--- src/rtl/multicycle_control_unit.sv ---
// Multicycle MIPS main control FSM. Each instruction runs through fetch,
// decode, execute, memory and writeback states. The FSM drives the datapath
// mux selects and enables, and it waits on a memory ready handshake that has
// a timeout.
// Optional build macro: MC_CTRL_ILLEGAL_TRAP_EN. When it is defined, an
// unknown opcode goes to the TRAP state. When it is undefined, an unknown
// opcode retires as a no-op in DECODE.
module multicycle_control_unit #(
   parameter int                  OPCODE_W    = 6,
   parameter logic [OPCODE_W-1:0] OP_RTYPE    = 6'h00,
   parameter logic [OPCODE_W-1:0] OP_LW       = 6'h23,
   parameter logic [OPCODE_W-1:0] OP_SW       = 6'h2B,
   parameter logic [OPCODE_W-1:0] OP_BEQ      = 6'h04,
   parameter logic [OPCODE_W-1:0] OP_ADDI     = 6'h08,
   parameter logic [OPCODE_W-1:0] OP_J        = 6'h02,
   parameter int                  MEM_TIMEOUT = 16
) (
   input  logic                clk,
   input  logic                reset,
   input  logic [OPCODE_W-1:0] opcode,
   input  logic                mem_ready,
   output logic                pc_write,
   output logic                pc_write_cond,
   output logic [1:0]          pc_source,
   output logic                i_or_d,
   output logic                mem_read,
   output logic                mem_write,
   output logic                ir_write,
   output logic                mem_to_reg,
   output logic                reg_dst,
   output logic                reg_write,
   output logic                alu_src_a,
   output logic [1:0]          alu_src_b,
   output logic [1:0]          alu_op,
   output logic                instr_done,
   output logic                bus_error,
   output logic                illegal_op,
   output logic [3:0]          state_o
);

   typedef enum logic [3:0] {
      S_IDLE      = 4'd0,
      S_FETCH     = 4'd1,
      S_DECODE    = 4'd2,
      S_MEM_ADDR  = 4'd3,
      S_MEM_READ  = 4'd4,
      S_MEM_WB    = 4'd5,
      S_MEM_WRITE = 4'd6,
      S_EXECUTE   = 4'd7,
      S_R_WB      = 4'd8,
      S_BRANCH    = 4'd9,
      S_JUMP      = 4'd10,
      S_ADDI_EXEC = 4'd11,
      S_ADDI_WB   = 4'd12,
      S_TRAP      = 4'd13
   } state_t;

   // A timeout of 0 still needs a 1-bit counter. That counter then just saturates.
   localparam int             CNT_W     = (MEM_TIMEOUT > 0) ? $clog2(MEM_TIMEOUT + 1) : 1;
   localparam logic [CNT_W-1:0] CNT_LIMIT = CNT_W'(MEM_TIMEOUT);
   localparam logic [CNT_W-1:0] CNT_MAX   = '1;

   state_t           state, state_nxt;
   logic [CNT_W-1:0] wait_cnt, wait_cnt_nxt;
   logic             in_mem_state;
   logic             timeout;

   assign state_o      = state;
   assign in_mem_state = (state == S_FETCH) || (state == S_MEM_READ) || (state == S_MEM_WRITE);
   // A ready that arrives in the limit cycle counts as completion, not as a timeout.
   assign timeout      = (MEM_TIMEOUT != 0) && in_mem_state && !mem_ready && (wait_cnt == CNT_LIMIT);

   // State register and wait counter. Reset abandons any instruction in flight.
   always_ff @(posedge clk) begin
      if (reset) begin
         state    <= S_IDLE;
         wait_cnt <= '0;
      end else begin
         state    <= state_nxt;
         wait_cnt <= wait_cnt_nxt;
      end
   end

   // Wait counter: it counts consecutive not-ready cycles and restarts on every state entry.
   always_comb begin
      wait_cnt_nxt = '0;
      if (in_mem_state && !mem_ready && (state_nxt == state)) begin
         wait_cnt_nxt = (wait_cnt != CNT_MAX) ? wait_cnt + 1'b1 : wait_cnt;
      end
   end

   // Next-state and Moore output decode. Only the FETCH and MEM_WRITE outputs also look at mem_ready.
   always_comb begin
      state_nxt     = state;
      pc_write      = 1'b0;
      pc_write_cond = 1'b0;
      pc_source     = 2'b00;
      i_or_d        = 1'b0;
      mem_read      = 1'b0;
      mem_write     = 1'b0;
      ir_write      = 1'b0;
      mem_to_reg    = 1'b0;
      reg_dst       = 1'b0;
      reg_write     = 1'b0;
      alu_src_a     = 1'b0;
      alu_src_b     = 2'b00;
      alu_op        = 2'b00;
      instr_done    = 1'b0;
      bus_error     = 1'b0;
      illegal_op    = 1'b0;
      case (state)
         S_IDLE: state_nxt = S_FETCH;
         S_FETCH: begin
            mem_read  = 1'b1;
            alu_src_b = 2'b01;
            if (mem_ready) begin
               ir_write  = 1'b1;
               pc_write  = 1'b1;
               state_nxt = S_DECODE;
            end
         end
         S_DECODE: begin
            alu_src_b = 2'b11;
            case (opcode)
               OP_LW, OP_SW: state_nxt = S_MEM_ADDR;
               OP_RTYPE:     state_nxt = S_EXECUTE;
               OP_BEQ:       state_nxt = S_BRANCH;
               OP_J:         state_nxt = S_JUMP;
               OP_ADDI:      state_nxt = S_ADDI_EXEC;
               default: begin
`ifdef MC_CTRL_ILLEGAL_TRAP_EN
                  state_nxt = S_TRAP;
`else
                  state_nxt  = S_FETCH;
                  instr_done = 1'b1;
`endif
               end
            endcase
         end
         S_MEM_ADDR: begin
            alu_src_a = 1'b1;
            alu_src_b = 2'b10;
            state_nxt = (opcode == OP_LW) ? S_MEM_READ : S_MEM_WRITE;
         end
         S_MEM_READ: begin
            mem_read = 1'b1;
            i_or_d   = 1'b1;
            if (mem_ready) state_nxt = S_MEM_WB;
         end
         S_MEM_WB: begin
            reg_write  = 1'b1;
            mem_to_reg = 1'b1;
            instr_done = 1'b1;
            state_nxt  = S_FETCH;
         end
         S_MEM_WRITE: begin
            mem_write = 1'b1;
            i_or_d    = 1'b1;
            if (mem_ready) begin
               instr_done = 1'b1;
               state_nxt  = S_FETCH;
            end
         end
         S_EXECUTE: begin
            alu_src_a = 1'b1;
            alu_op    = 2'b10;
            state_nxt = S_R_WB;
         end
         S_R_WB: begin
            reg_write  = 1'b1;
            reg_dst    = 1'b1;
            instr_done = 1'b1;
            state_nxt  = S_FETCH;
         end
         S_BRANCH: begin
            alu_src_a     = 1'b1;
            alu_op        = 2'b01;
            pc_write_cond = 1'b1;
            pc_source     = 2'b01;
            instr_done    = 1'b1;
            state_nxt     = S_FETCH;
         end
         S_JUMP: begin
            pc_write   = 1'b1;
            pc_source  = 2'b10;
            instr_done = 1'b1;
            state_nxt  = S_FETCH;
         end
         S_ADDI_EXEC: begin
            alu_src_a = 1'b1;
            alu_src_b = 2'b10;
            state_nxt = S_ADDI_WB;
         end
         S_ADDI_WB: begin
            reg_write  = 1'b1;
            instr_done = 1'b1;
            state_nxt  = S_FETCH;
         end
`ifdef MC_CTRL_ILLEGAL_TRAP_EN
         S_TRAP: begin
            illegal_op = 1'b1;
            pc_write   = 1'b1;
            pc_source  = 2'b11;
            instr_done = 1'b1;
            state_nxt  = S_FETCH;
         end
`endif
         default: state_nxt = S_IDLE;
      endcase
      // A memory timeout overrides the state's own successor.
      if (timeout) begin
         bus_error = 1'b1;
         state_nxt = S_IDLE;
      end
   end

endmodule

--- config.mk ---
export PLATFORM = asap7
export DESIGN_NAME = multicycle_control_unit
export DESIGN_NICKNAME = d
export VERILOG_FILES = /design/src/rtl/multicycle_control_unit.sv
export SDC_FILE = /design/constraint.sdc
export NUM_CORES = 1
export LEC_CHECK = 0
export BUFFER_PORTS_ARGS = -buffer_cell BUFx2_ASAP7_75t_R
export CELL_PAD_IN_SITES_DETAIL_PLACEMENT = 2
export CELL_PAD_IN_SITES_GLOBAL_PLACEMENT = 2
export CORE_UTILIZATION = 33
export CORNER = TC
export CTS_BUF_LIST = BUFx8_ASAP7_75t_R BUFx16f_ASAP7_75t_R
export CTS_CLUSTER_SIZE = 10
export DETAILED_ROUTE_END_ITERATION = 16
export PLACE_DENSITY_LB_ADDON = 0.1
export SLEW_MARGIN = 10
export SYNTH_ARGS = -nofsm -noshare
export SYNTH_HDL_FRONTEND = slang
export SYNTH_SLANG_ARGS = --single-unit
--- constraint.sdc ---
# times in ps, capacitances in fF
create_clock -name clk -period 370 [get_ports clk]
set_input_delay 37 -clock clk [delete_from_list [all_inputs] [get_ports clk]]
set_output_delay 37 -clock clk [all_outputs]
set_load 1 [all_outputs]
--- asap7_excerpts/config.mk ---
# From asap7/config.mk (excerpt)
# The design's config.mk overrides what is set with ?=.
export DONT_USE_CELLS          = *x1p*_ASAP7* *xp*_ASAP7*
export DONT_USE_CELLS          += SDF* ICG*
export PLACE_DENSITY ?= 0.60
export MIN_ROUTING_LAYER       ?= M2
export MIN_CLK_ROUTING_LAYER   ?= M4
export MAX_ROUTING_LAYER       ?= M7
--- asap7_excerpts/tech.lef ---
# From asap7/lef/asap7_tech_1x_201209.lef (excerpt)
LAYER M2
  TYPE ROUTING ;
  DIRECTION HORIZONTAL ;
  WIDTH 0.018 ;
  PITCH 0.045 0.036 ;
END M2
LAYER M3
  TYPE ROUTING ;
  DIRECTION VERTICAL ;
  PITCH 0.036 ;
  WIDTH 0.018 ;
END M3
LAYER M4
  TYPE ROUTING ;
  DIRECTION HORIZONTAL ;
  PITCH 0.048 ;
  WIDTH 0.024 ;
END M4
LAYER M5
  TYPE ROUTING ;
  DIRECTION VERTICAL ;
  PITCH 0.048 ;
  WIDTH 0.024 ;
END M5
LAYER M6
  TYPE ROUTING ;
  DIRECTION HORIZONTAL ;
  PITCH 0.064 ;
  WIDTH 0.032 ;
END M6
LAYER M7
  TYPE ROUTING ;
  DIRECTION VERTICAL ;
  PITCH 0.064 ;
  WIDTH 0.032 ;
  TYPE ROUTING ;
  DIRECTION VERTICAL ;
END M7
# From asap7/lef/asap7sc7p5t_28_R_1x_220121a.lef (excerpt)
SITE asap7sc7p5t
  CLASS CORE ;
  SIZE 0.054 BY 0.270 ;
END asap7sc7p5t
--- asap7_excerpts/setRC.tcl ---
# From asap7/setRC.tcl (excerpt)
# kohm/um and fF/um, for estimates until the routed wires are extracted.
set_layer_rc -layer M2 -resistance 4.62311E-02 -capacitance 1.84542E-01
set_layer_rc -layer M3 -resistance 3.63251E-02 -capacitance 1.53955E-01
set_layer_rc -layer M4 -resistance 2.03083E-02 -capacitance 1.89434E-01
set_layer_rc -layer M5 -resistance 1.93005E-02 -capacitance 1.71593E-01
set_layer_rc -layer M6 -resistance 1.18619E-02 -capacitance 1.76146E-01
set_layer_rc -layer M7 -resistance 1.25311E-02 -capacitance 1.47030E-01
set_wire_rc -signal -resistance 3.23151E-02 -capacitance 1.73323E-01
set_wire_rc -clock -resistance 5.13971E-02 -capacitance 1.44549E-01
--- asap7_excerpts/cells.lib ---
/* Parts of the Liberty data used for synthesis and timing (excerpt, values as in the source). It
   holds, for a selection of cell families, the type with the most instances after synthesis (run
   1). Some cells of the worst setup path after synthesis (run 1) are included. Delay tables are
   given for some arcs of that path, cut to the rows and columns near its slews and loads. Where
   several tables fit an arc's edges, the slowest sets its delay; tables that set no delay on this
   path are left out. All files have the units and conditions of the first. Other cells, attributes
   and tables are omitted. */
/* asap7/lib/NLDM/asap7sc7p5t_AO_RVT_TT_nldm_211120.lib.gz */
library (asap7sc7p5t_AO_RVT_TT_nldm_211120) {
  delay_model : table_lookup;
  capacitive_load_unit (1,ff);
  leakage_power_unit : "1pW";
  time_unit : "1ps";
  voltage_unit : "1V";
  nom_temperature : 25;
  nom_voltage : 0.7;
  operating_conditions (PVT_0P7V_25C) {
    process : 1;
    temperature : 25;
    voltage : 0.7;
  }
  lu_table_template (delay_template_7x7_x1) {
    variable_1 : input_net_transition;
    variable_2 : total_output_net_capacitance;
  }
  cell (AO21x1_ASAP7_75t_R) {
    area : 0.08748;
    leakage_power () {
      value : 121.333;
    }
    pin (Y) {
      direction : output;
      function : "(A1 * A2) + (B)";
    }
    pin (A1) {
      direction : input;
      capacitance : 0.556025;
    }
    pin (A2) {
      direction : input;
      capacitance : 0.57002;
    }
    pin (B) {
      direction : input;
      capacitance : 0.570737;
    }
  }
  cell (AO221x2_ASAP7_75t_R) {
    area : 0.16038;
    pin (Y) {
      direction : output;
      function : "(A1 * A2) + (B1 * B2) + (C)";
      timing () {
        related_pin : "C";
        timing_sense : positive_unate;
        timing_type : combinational;
        when : "(A1 * !A2 * B1 * !B2)";
        cell_fall (delay_template_7x7_x1) {
          index_1 ("5, 10, 20");
          index_2 ("1.44, 2.88, 5.76");
          values ( \
            "35.9169, 40.0922, 46.7276", \
            "37.1842, 41.3602, 47.9695", \
            "39.6526, 43.8206, 50.47" \
          );
        }
      }
    }
    pin (A1) {
      direction : input;
      capacitance : 0.47135;
    }
    pin (A2) {
      direction : input;
      capacitance : 0.437134;
    }
    pin (B1) {
      direction : input;
      capacitance : 0.517559;
    }
    pin (B2) {
      direction : input;
      capacitance : 0.484716;
    }
    pin (C) {
      direction : input;
      capacitance : 0.481283;
    }
  }
}
/* asap7/lib/NLDM/asap7sc7p5t_INVBUF_RVT_TT_nldm_220122.lib.gz */
library (asap7sc7p5t_INVBUF_RVT_TT_nldm_211120) {
  lu_table_template (delay_template_7x7_x1) {
    variable_1 : input_net_transition;
    variable_2 : total_output_net_capacitance;
  }
  cell (BUFx6f_ASAP7_75t_R) {
    area : 0.1458;
    pin (Y) {
      direction : output;
      function : "A";
      timing () {
        related_pin : "A";
        timing_sense : positive_unate;
        timing_type : combinational;
        cell_rise (delay_template_7x7_x1) {
          index_1 ("5, 10");
          index_2 ("2.88, 5.76, 11.52");
          values ( \
            "14.6889, 17.1104, 21.3629", \
            "16.4199, 18.8364, 23.095" \
          );
        }
      }
    }
    pin (A) {
      direction : input;
      capacitance : 1.20287;
    }
  }
}
/* asap7/lib/NLDM/asap7sc7p5t_SEQ_RVT_TT_nldm_220123.lib */
library (asap7sc7p5t_SEQ_RVT_TT_nldm_220123) {
  cell (DFFHQNx1_ASAP7_75t_R) {
    area : 0.2916;
    leakage_power () {
      value : 229.737;
    }
    pin (QN) {
      direction : output;
      function : "IQN";
    }
    pin (CLK) {
      direction : input;
      capacitance : 0.474736;
    }
    pin (D) {
      direction : input;
      capacitance : 0.558822;
    }
    ff (IQN,IQNN) {
      clocked_on : "CLK";
      next_state : "!D";
    }
  }
}
/* asap7/lib/NLDM/asap7sc7p5t_SIMPLE_RVT_TT_nldm_211120.lib.gz */
library (asap7sc7p5t_SIMPLE_RVT_TT_nldm_211120) {
  lu_table_template (delay_template_7x7_x1) {
    variable_1 : input_net_transition;
    variable_2 : total_output_net_capacitance;
  }
  cell (AND2x2_ASAP7_75t_R) {
    area : 0.08748;
    leakage_power () {
      value : 149.786;
    }
    pin (Y) {
      direction : output;
      function : "(A * B)";
    }
    pin (A) {
      direction : input;
      capacitance : 0.483326;
    }
    pin (B) {
      direction : input;
      capacitance : 0.526322;
    }
  }
  cell (AND3x1_ASAP7_75t_R) {
    area : 0.08748;
    pin (Y) {
      direction : output;
      function : "(A * B * C)";
      timing () {
        related_pin : "B";
        timing_sense : positive_unate;
        timing_type : combinational;
        cell_fall (delay_template_7x7_x1) {
          index_1 ("20, 40, 80");
          index_2 ("0.72, 1.44");
          values ( \
            "19.7583, 22.4385", \
            "24.8667, 27.6454", \
            "31.8246, 34.7575" \
          );
        }
      }
    }
    pin (A) {
      direction : input;
      capacitance : 0.589755;
    }
    pin (B) {
      direction : input;
      capacitance : 0.553015;
    }
    pin (C) {
      direction : input;
      capacitance : 0.55229;
    }
  }
  cell (NOR2x1_ASAP7_75t_R) {
    area : 0.08748;
    pin (Y) {
      direction : output;
      function : "(!A * !B)";
      timing () {
        related_pin : "B";
        timing_sense : negative_unate;
        timing_type : combinational;
        cell_fall (delay_template_7x7_x1) {
          index_1 ("10, 20");
          index_2 ("0.72, 1.44, 2.88");
          values ( \
            "9.06089, 11.5417, 16.4448", \
            "11.6821, 14.8341, 19.867" \
          );
        }
      }
    }
    pin (A) {
      direction : input;
      capacitance : 1.00136;
    }
    pin (B) {
      direction : input;
      capacitance : 1.01718;
    }
  }
  cell (OR5x1_ASAP7_75t_R) {
    area : 0.11664;
    pin (Y) {
      direction : output;
      function : "(A) + (B) + (C) + (D) + (E)";
      timing () {
        related_pin : "D";
        timing_sense : positive_unate;
        timing_type : combinational;
        cell_fall (delay_template_7x7_x1) {
          index_1 ("5, 10");
          index_2 ("1.44, 2.88");
          values ( \
            "49.2115, 56.4954", \
            "50.3696, 57.6235" \
          );
        }
      }
    }
    pin (A) {
      direction : input;
      capacitance : 0.516661;
    }
    pin (B) {
      direction : input;
      capacitance : 0.469667;
    }
    pin (C) {
      direction : input;
      capacitance : 0.468006;
    }
    pin (D) {
      direction : input;
      capacitance : 0.468636;
    }
    pin (E) {
      direction : input;
      capacitance : 0.505944;
    }
  }
  cell (XOR2x1_ASAP7_75t_R) {
    area : 0.17496;
    pin (Y) {
      direction : output;
      function : "(A * !B) + (!A * B)";
      timing () {
        related_pin : "B";
        timing_sense : positive_unate;
        timing_type : combinational;
        when : "!A";
        cell_rise (delay_template_7x7_x1) {
          index_1 ("5, 10, 20");
          index_2 ("0.72, 1.44");
          values ( \
            "18.1094, 21.0391", \
            "19.6329, 22.5274", \
            "22.2973, 25.231" \
          );
        }
      }
    }
    pin (A) {
      direction : input;
      capacitance : 1.519;
    }
    pin (B) {
      direction : input;
      capacitance : 1.52258;
    }
  }
}
### Cells and area after synthesis (run 1), for the excerpt's cell types

Instances and area:

| cell type | count | area (um^2) |
|---|---|---|
| AND2x2 | 15 | 1.312 |
| AND3x1 | 12 | 1.050 |
| DFFHQNx1 | 9 | 2.624 |
| AO21x1 | 9 | 0.787 |
| NOR2x1 | 7 | 0.612 |
| BUFx6f | 3 | 0.437 |
| XOR2x1 | 1 | 0.175 |
| AO221x2 | 1 | 0.160 |
| OR5x1 | 1 | 0.117 |
| types not in the excerpt (24) | 63 | 6.328 |
| total | 121 | 13.603 |

### Slew, load and delay along the worst setup path after synthesis (run 1)

Ideal clock, no wire load.

| launch | value |
|---|---|
| path kind | in2out |
| input arrival | 37.0 ps |

Arcs:

| cell type | pins | transitions | input transition (ps) | load capacitance (fF) | cell delay (ps) |
|---|---|---|---|---|---|
| BUFx6f | A to Y | rise to rise | 0.0 | 5.63 | 15.3 |
| XOR2x1 | B to Y | rise to rise | 12.6 | 1.02 | 21.5 |
| NOR2x1 | B to Y | rise to fall | 17.4 | 0.47 | 10.0 |
| OR5x1 | D to Y | fall to fall | 9.1 | 1.64 | 51.2 |
| AND3x1 | B to Y | fall to fall | 23.1 | 0.48 | 19.6 |
| AO221x2 | C to Y | fall to fall | 7.0 | 1.00 | 35.1 |

| at the end point | value |
|---|---|
| arrival | 189.7 ps |
| required time | 333.0 ps |
| path slack | 143.3 ps |

==> run summary, run 1 <==
OUTCOME
-------------------------------------------------------------------------------------
Run status .............................................................    completed

FLOORPLANNING
-------------------------------------------------------------------------------------
Die outline height .....................................................      8.42 um
Effective utilization at floorplan .....................................        0.344
Die extent in x ........................................................      8.42 um
Floorplan row count ....................................................           23
Core ar. ...............................................................    39.6 um^2
I/O pin cnt ............................................................           32
Total die area .........................................................    70.9 um^2

PLACEMENT
-------------------------------------------------------------------------------------
Area after detailed placement ..........................................    16.3 um^2
Number of cells after detailed placement ...............................          189
Placer's final routability congestion estimate .........................        0.477
Minimum setup slack after placement ....................................      92.5 ps
Number of port buffers .................................................           30
Post-detail-place hpwl .................................................       272 um

FINISH
-------------------------------------------------------------------------------------
Finished Cell Area .....................................................    16.8 um^2
Number of filler instances in the final layout .........................          291
Fraction of final layout cells with drive strength greater than 1 ......        0.503
Layout area overhead ...................................................        23.8%
Footprint of the multi-input gates .....................................    9.39 um^2
FF+latch area ..........................................................    2.62 um^2
Final-stage net count ..................................................          157
Number of cells in the finished layout apart from fillers ..............          193
ANT cells ..............................................................            0

STA
-------------------------------------------------------------------------------------
Tmin final .............................................................       320 ps
Worst Clk Skew .........................................................      1.04 ps
Setup Total Neg Slack ..................................................         0 ps
Headroom to the max-slew limit .........................................        0.497
Period utilisation layout ..............................................        0.865
Slew @ Worst Pin .......................................................       161 ps
Setup repair after global routing missed its margin ....................        false
Final hold violation count .............................................            0
Fmax ...................................................................     3130 MHz
Final setup violation count ............................................            0
Total count of max-transition violations in the final report ...........            0
Setup slack after layout ...............................................      50.0 ps

SYNTH
-------------------------------------------------------------------------------------
Summed instance area of the synthesized netlist ........................    13.6 um^2
Yosys warns ............................................................            1
Most used flip-flop cell after synthesis ...............................     DFFHQNx1
Synthesized instance count .............................................          121
Fraction of the mapped netlist area in adder cells .....................       0.0193
Synth unique cells .....................................................           33
Xor-xnor portion of the synthesized cell area ..........................       0.0247
Compound-gate portion of the synthesized area ..........................        0.218
Register bit count reported by yosys ...................................            9
Post-synthesis share of cell area spent on and, or, nand and nor gates .        0.429
Fraction of synthesis flops using an asynchronous set or reset pin .....            0
Mean instance size in the synthesized netlist ..........................   0.112 um^2
Dominant combinational cell family by area after synthesis ............. simple AND/OR/NAND/NOR gates
Number of nets produced by synthesis ...................................          130
Proportion of synthesized chip area in sequential cells ................        0.193

CLOCK TREE
-------------------------------------------------------------------------------------
CTS clk-pin slew, worst paths ..........................................        11 ps
CTS H-Tree Depth .......................................................            1
Max clock buf depth ....................................................            2
Post-CTS Repair Setup Buffers ..........................................            0
Total clock sinks ......................................................            9
CTS root buf ...........................................................        BUFx8
CTS tree ...............................................................        built
Number of hold buffers added after cts .................................            0
Number of buffers created by CTS .......................................            3
Post-cts gate resize count .............................................            0
Insertion delay to the later sink of the worst-skew pair ...............        42 ps

SETUP PATH
-------------------------------------------------------------------------------------
CP max stage delay .....................................................       118 ps
Kind of end point of the critical path .................................  output port
Critical path destination ..............................................     pc_write
Total number of cells along the worst setup path .......................            4
Critical Path, Cell by Cell ............................................ AND3x1, AND3x1, OR2x2, BUFx2
Arrival time of the worst setup path ...................................       283 ps
Slack of the worst reg-to-reg path .....................................        95 ps
Type of the setup path with the least slack ............................ flip-flop to output port
CP Launch Point ........................................................   state_o[2]
Cell at the slowest stage of the critical path .........................     DFFHQNx1
Startpoint of the lowest-slack register-to-register path ...............   state_o[2]
Most prevalent standard cell on the critical path ......................       AND3x1
Reg-to-reg critical path endpoint ......................................  wait_cnt[4]
Required time at the worst-slack endpoint ..............................       333 ps
Biggest fanout along the worst timing path .............................           17
Number of cells on the worst reg-to-reg path ...........................            5
Family of cells with the greatest summed delay on the critical path ....   flip-flops
Category of the worst setup path launch point ..........................    flip-flop
Critical path buffer and inverter count ................................            1

DETAILED ROUTING
-------------------------------------------------------------------------------------
Total DRC errors in the routed layout ..................................            0
Number of nets still failing antenna checks after routing ..............            0
Iteration count of the initial detailed-routing pass ...................            3
Wire per inst ..........................................................      1.74 um
Routed via count .......................................................         1161
Detailed Route Iter0 Violations ........................................           26
M2 Routed Length .......................................................       139 um
Detailed-route vias per instance .......................................         6.02
Final Routed Wirelength ................................................       335 um
Routed wl M3 ...........................................................       159 um
Total length of routed M4 wires ........................................        25 um

POWER
-------------------------------------------------------------------------------------
Leak pwr ...............................................................      16.3 nW
Power Dens Cells ....................................................... 5630 mW/mm^2
Highest ir drop seen on vdd ............................................    0.00173 V

GLOBAL ROUTE
-------------------------------------------------------------------------------------
Pin count of the biggest net entering global routing ...................           18
GRT Residual Overflow ..................................................            0
Total routing usage reported by global routing .........................       0.0612
Vias in the first global route .........................................         1164
Global-route wire length before repair .................................       548 um

FLOW RUN
-------------------------------------------------------------------------------------
Number of maximum-capacitance constraint violations ....................            0

MIN PATH
-------------------------------------------------------------------------------------
Worst hold path class .................................................. input pin to flip-flop

[power by group]
part / total [mW] / internal (mW) / switching [mW]
Clock: 0.0393 / 0.0279 / 0.0114
Sequential: 0.0323 / 0.0301 / 0.00223
Combinational: 0.0232 / 0.0120 / 0.0112
[layout make-up]
| cell class | instances | share of cell area |
|---|---|---|
| flip-flops and latches | 9 | 0.156 |
| clock buffers | 3 | 0.0312 |
| tie cells | 1 | 0.00260 |
| inverters | 9 | 0.0303 |
| multi-input cells | 92 | 0.558 |
| well taps | 46 | 0.0797 |
| repair buffers | 32 | 0.140 |
| clock inverters | 1 | 0.00260 |
[layout by cell type (no fill, tap or decap)]
master and count:
AO221x2 1, DFFHQNx1 9, TIELOx1 1, NAND2x1 5
BUFx8 3, INVx2 3, BUFx2 30, AND4x1 3
INVx6 1, OR3x1 5, NOR2x1 7, AND5x1 1
AND4x2 1, XOR2x2 1, AND3x4 1, XOR2x1 1
OR2x2 3, MAJx2 2, AO21x1 9, AO31x2 1
OAI21x1 5, BUFx3 2, OR4x1 3, AO32x1 2
OA211x2 2, OR4x2 2, OA21x2 6, OR5x1 1
AND2x2 15, AOI21x1 1, NAND3x1 2, AND3x1 12
INVx1 6
[registers in the layout, summed over array words and instances, names as in the netlist]
| register | count |
|---|---|
| wait_cnt | 5 |
| state_o | 4 |
[logic make-up after synthesis]
family          count (synthesis)
simple gates                   61
compound gates                 27
buf+inv                        19
flops                           9
xor+xnor                        2
fa+ha+maj                       2
other cells                     1
[stage by stage]
step	utilization	total power, mW	hold slack (ps)
finish	0.426	0.0948	24.0
global route	0.426	0.0977	24.3
CTS	0.426	0.0954	23.5
detailed placement	0.411	0.0565	68.9
global placement	0.411	0.0562	69.3
floorplan	-	0.0503	50.1
[worst min path at each step]
stage | start | end | slack, ps | depth (start not counted)
2_1_floorplan | reset | state_o[3] | 50 | 2
3_3_place_gp | reset | state_o[3] | 69 | 3
3_5_place_dp | reset | state_o[3] | 69 | 3
4_1_cts | reset | state_o[3] | 24 | 3
5_1_grt | reset | state_o[3] | 24 | 3
6_report | reset | state_o[3] | 24 | 3
[metal layers]
layer,up-vias,part of all wire,global-route usage
M7,-,0,0
M6,0,0,0
M5,0,0.033,0.00945
M4,18,0.075,0.0300
M1,474,-,-
M2,618,0.41,0.135
M3,51,0.47,0.123
[worst reg2reg max path, stage delays in order, from the launching register on]
cell and delay [ps]:
DFFHQNx1 118, NOR2x1 45, NAND2x1 18, AO21x1 28, AO31x2 25, AND4x1 30
[synthesized netlist by cell type (2+ instances only)]
master / n / area (um^2)
MAJx2: 2 / 0.262
AND3x1: 12 / 1.05
NOR2x1: 7 / 0.612
AO32x1: 2 / 0.233
OR3x1: 5 / 0.437
NAND2x1: 5 / 0.437
NAND3x1: 2 / 0.321
BUFx6f: 3 / 0.437
OA21x2: 6 / 0.612
AND4x1: 3 / 0.306
OAI21x1: 5 / 0.583
INVx1: 5 / 0.219
BUFx4f: 2 / 0.233
AND2x2: 15 / 1.31
OR4x1: 3 / 0.306
INVx2: 3 / 0.175
OR2x2: 3 / 0.262
OA211x2: 2 / 0.233
OR4x2: 2 / 0.233
BUFx2: 5 / 0.365
AO21x1: 9 / 0.787
DFFHQNx1: 9 / 2.62
Power figures use the tool's default switching activity.
==> inputs of run 2 (changes only) <==
CORE_UTILIZATION = 31   (was 33)
clock period = 300 ps   (was 370 ps; I/O delays follow)
==> run summary, run 2 (synthesis results as in run 1) <==
OUTCOME
----------------------------------------------------------------------------------
Run status ..........................................................    completed   unchanged

DETAILED ROUTING
----------------------------------------------------------------------------------
Wire per inst .......................................................      1.77 um   was 1.74 um
Total length of routed M4 wires .....................................        18 um   was 25 um
Detailed Route Iter0 Violations .....................................           21   was 26
Iteration count of the initial detailed-routing pass ................            2   was 3
Number of nets still failing antenna checks after routing ...........            0   unchanged
M2 Routed Length ....................................................       159 um   was 139 um
Routed wl M3 ........................................................       153 um   was 159 um
Total DRC errors in the routed layout ...............................            0   unchanged
Final Routed Wirelength .............................................       348 um   was 335 um
Detailed-route vias per instance ....................................         5.99   was 6.02
Routed via count ....................................................         1180   was 1161

FINISH
----------------------------------------------------------------------------------
ANT cells ...........................................................            0   unchanged
Top library cells by usage in the layout, fill and taps aside ....... 30 x BUFx2, 15 x AND2x2, 12 x AND3x1, 9 x AO21x1, 9 x DFFHQNx1   unchanged
Footprint of the multi-input gates ..................................    9.39 um^2   unchanged
Layout area overhead ................................................        25.6%   was 23.8%
Fraction of final layout cells with drive strength greater than 1 ...        0.517   was 0.503
Flip-flop count of the largest register, all copies and words added .            5   unchanged
Most flop-heavy register ............................................     wait_cnt   unchanged
Leading cell type in the layout, fill and taps excluded .............        BUFx2   unchanged
Number of filler instances in the final layout ......................          299   was 291
Final-stage net count ...............................................          159   was 157
FF+latch area .......................................................    2.62 um^2   unchanged

STA
----------------------------------------------------------------------------------
Fmax ................................................................     3470 MHz
Period utilisation layout ...........................................        0.961
Tmin final ..........................................................       288 ps
Total count of max-transition violations in the final report ........            0   unchanged
Worst Clk Skew ......................................................      1.27 ps   was 1.04 ps
Slew @ Worst Pin ....................................................       114 ps   was 161 ps
Final setup violation count .........................................            0   unchanged
Setup repair after global routing missed its margin .................        false   unchanged
Final hold violation count ..........................................            0   unchanged
Final worst hold slack ..............................................      17.9 ps   was 24.0 ps
Headroom to the max-slew limit ......................................        0.644   was 0.497
Setup Total Neg Slack ...............................................         0 ps   unchanged

CLOCK TREE
----------------------------------------------------------------------------------
Insertion delay to the later sink of the worst-skew pair ............        43 ps   was 42 ps
Max clock buf depth .................................................            2   unchanged
CTS clk-pin slew, worst paths .......................................        11 ps   about the same
Number of hold buffers added after cts ..............................            0   unchanged
CTS tree ............................................................        built   unchanged
Post-cts gate resize count ..........................................            0   unchanged
CTS root buf ........................................................        BUFx8   unchanged
CTS H-Tree Depth ....................................................            1   unchanged
Number of buffers created by CTS ....................................            3   unchanged
Post-CTS Repair Setup Buffers .......................................            0   unchanged
Total clock sinks ...................................................            9   unchanged

PLACEMENT
----------------------------------------------------------------------------------
Placer's final routability congestion estimate ......................        0.484   was 0.477
Number of port buffers ..............................................           30   unchanged
Post-detail-place hpwl ..............................................       274 um   was 272 um

SETUP PATH
----------------------------------------------------------------------------------
Cell at the slowest stage of the critical path ......................     DFFHQNx1   unchanged
Required time at the worst-slack endpoint ...........................       270 ps   was 333 ps
Arrival time of the worst setup path ................................       258 ps   was 283 ps
Biggest fanout along the worst timing path ..........................           11   was 17
Category of the worst setup path launch point .......................    flip-flop   unchanged
Critical Path, Cell by Cell ......................................... BUFx3, MAJx2, AO221x2, BUFx2   was AND3x1, AND3x1, OR2x2, BUFx2
Type of the setup path with the least slack ......................... flip-flop to output port   unchanged
CP Launch Point .....................................................   state_o[2]   unchanged
Kind of end point of the critical path ..............................  output port   unchanged
Startpoint of the lowest-slack register-to-register path ............   state_o[2]   unchanged
CP max stage delay ..................................................        82 ps   was 118 ps

GLOBAL ROUTE
----------------------------------------------------------------------------------
Total routing usage reported by global routing ......................       0.0595   was 0.0612
Pin count of the biggest net entering global routing ................           17   was 18
GRT Residual Overflow ...............................................            0   unchanged
Global-route wire length before repair ..............................       567 um   was 548 um
Vias in the first global route ......................................         1195   was 1164

MIN PATH
----------------------------------------------------------------------------------
Worst hold path class ............................................... input pin to flip-flop   unchanged
Worst Hold Launch ...................................................        reset   unchanged

FLOORPLANNING
----------------------------------------------------------------------------------
Effective utilization at floorplan ..................................        0.319   was 0.344
Floorplan row count .................................................           24   was 23
Die extent in x .....................................................      8.62 um   was 8.42 um
Total die area ......................................................    74.4 um^2   was 70.9 um^2
Die outline height ..................................................      8.62 um   was 8.42 um
I/O pin cnt .........................................................           32   unchanged
Core ar. ............................................................    42.7 um^2   was 39.6 um^2

POWER
----------------------------------------------------------------------------------
Highest ir drop seen on vdd .........................................    0.00152 V   was 0.00173 V
Power Dens Cells .................................................... 6930 mW/mm^2   was 5630 mW/mm^2
Leak pwr ............................................................      16.8 nW   was 16.3 nW
Power consumption ...................................................     0.118 mW   was 0.0948 mW

FLOW RUN
----------------------------------------------------------------------------------
Number of maximum-capacitance constraint violations .................            0   unchanged

==> run 2: changes by cell type in the layout (fill, tap and decap cells not counted), sizes merged <==
| cell | before | now |
|---|---|---|
| BUF | 35 | 37 |
==> run 2: final cells by class <==
class | instances | area share
Timing Repair Buffer | 34 | 0.148
Tap cell | 48 | 0.0819
Multi-Input combinational cell | 92 | 0.549
Clock buffer | 3 | 0.0307
Sequential cell | 9 | 0.154
Tie cell | 1 | 0.00256
Clock inverter | 1 | 0.00341
Inverter | 9 | 0.0299
==> run 2: metrics by stage <==
step | utilization | std cells | setup slack (ps) | instance area, um^2
floorplan | - | 121 | 82.9 | 13.6
global placement | 0.387 | 193 | 50.3 | 16.5
detailed placement | 0.387 | 193 | 47.5 | 16.5
CTS | 0.400 | 197 | 10.2 | 17.1
global route | 0.400 | 197 | 3.01 | 17.1
finish | 0.400 | 197 | 11.8 | 17.1
==> run 2: worst paths after layout <==
path                               endpoint  slack, ps  cells past startpoint
worst max-delay path             instr_done         12                      4
worst min-delay path             state_o[3]         18                      3
worst max register to register   state_o[1]         61                      5
worst min register to register  wait_cnt[4]         72                      2
==> run 2: power breakdown <==
part | internal (mW) | switching [mW]
Combinational | 0.0149 | 0.0155
Sequential | 0.0371 | 0.00127
Clock | 0.0346 | 0.0151
==> run 2: critical path, delay by kind of cell (launching register included) <==
kind | cells | cell delay, ps
flops | 1 | 82
buf+inv | 2 | 66
compound gates | 1 | 32
fa+ha+maj | 1 | 32
==> run 2: per-layer routing <==
layer | GRT usage | vias up | share of wire
M7 | 0 | - | 0
M6 | 0 | 0 | 0
M5 | 0.0268 | 0 | 0.046
M4 | 0.0212 | 18 | 0.052
M3 | 0.104 | 43 | 0.44
M2 | 0.139 | 641 | 0.46
M1 | - | 478 | -
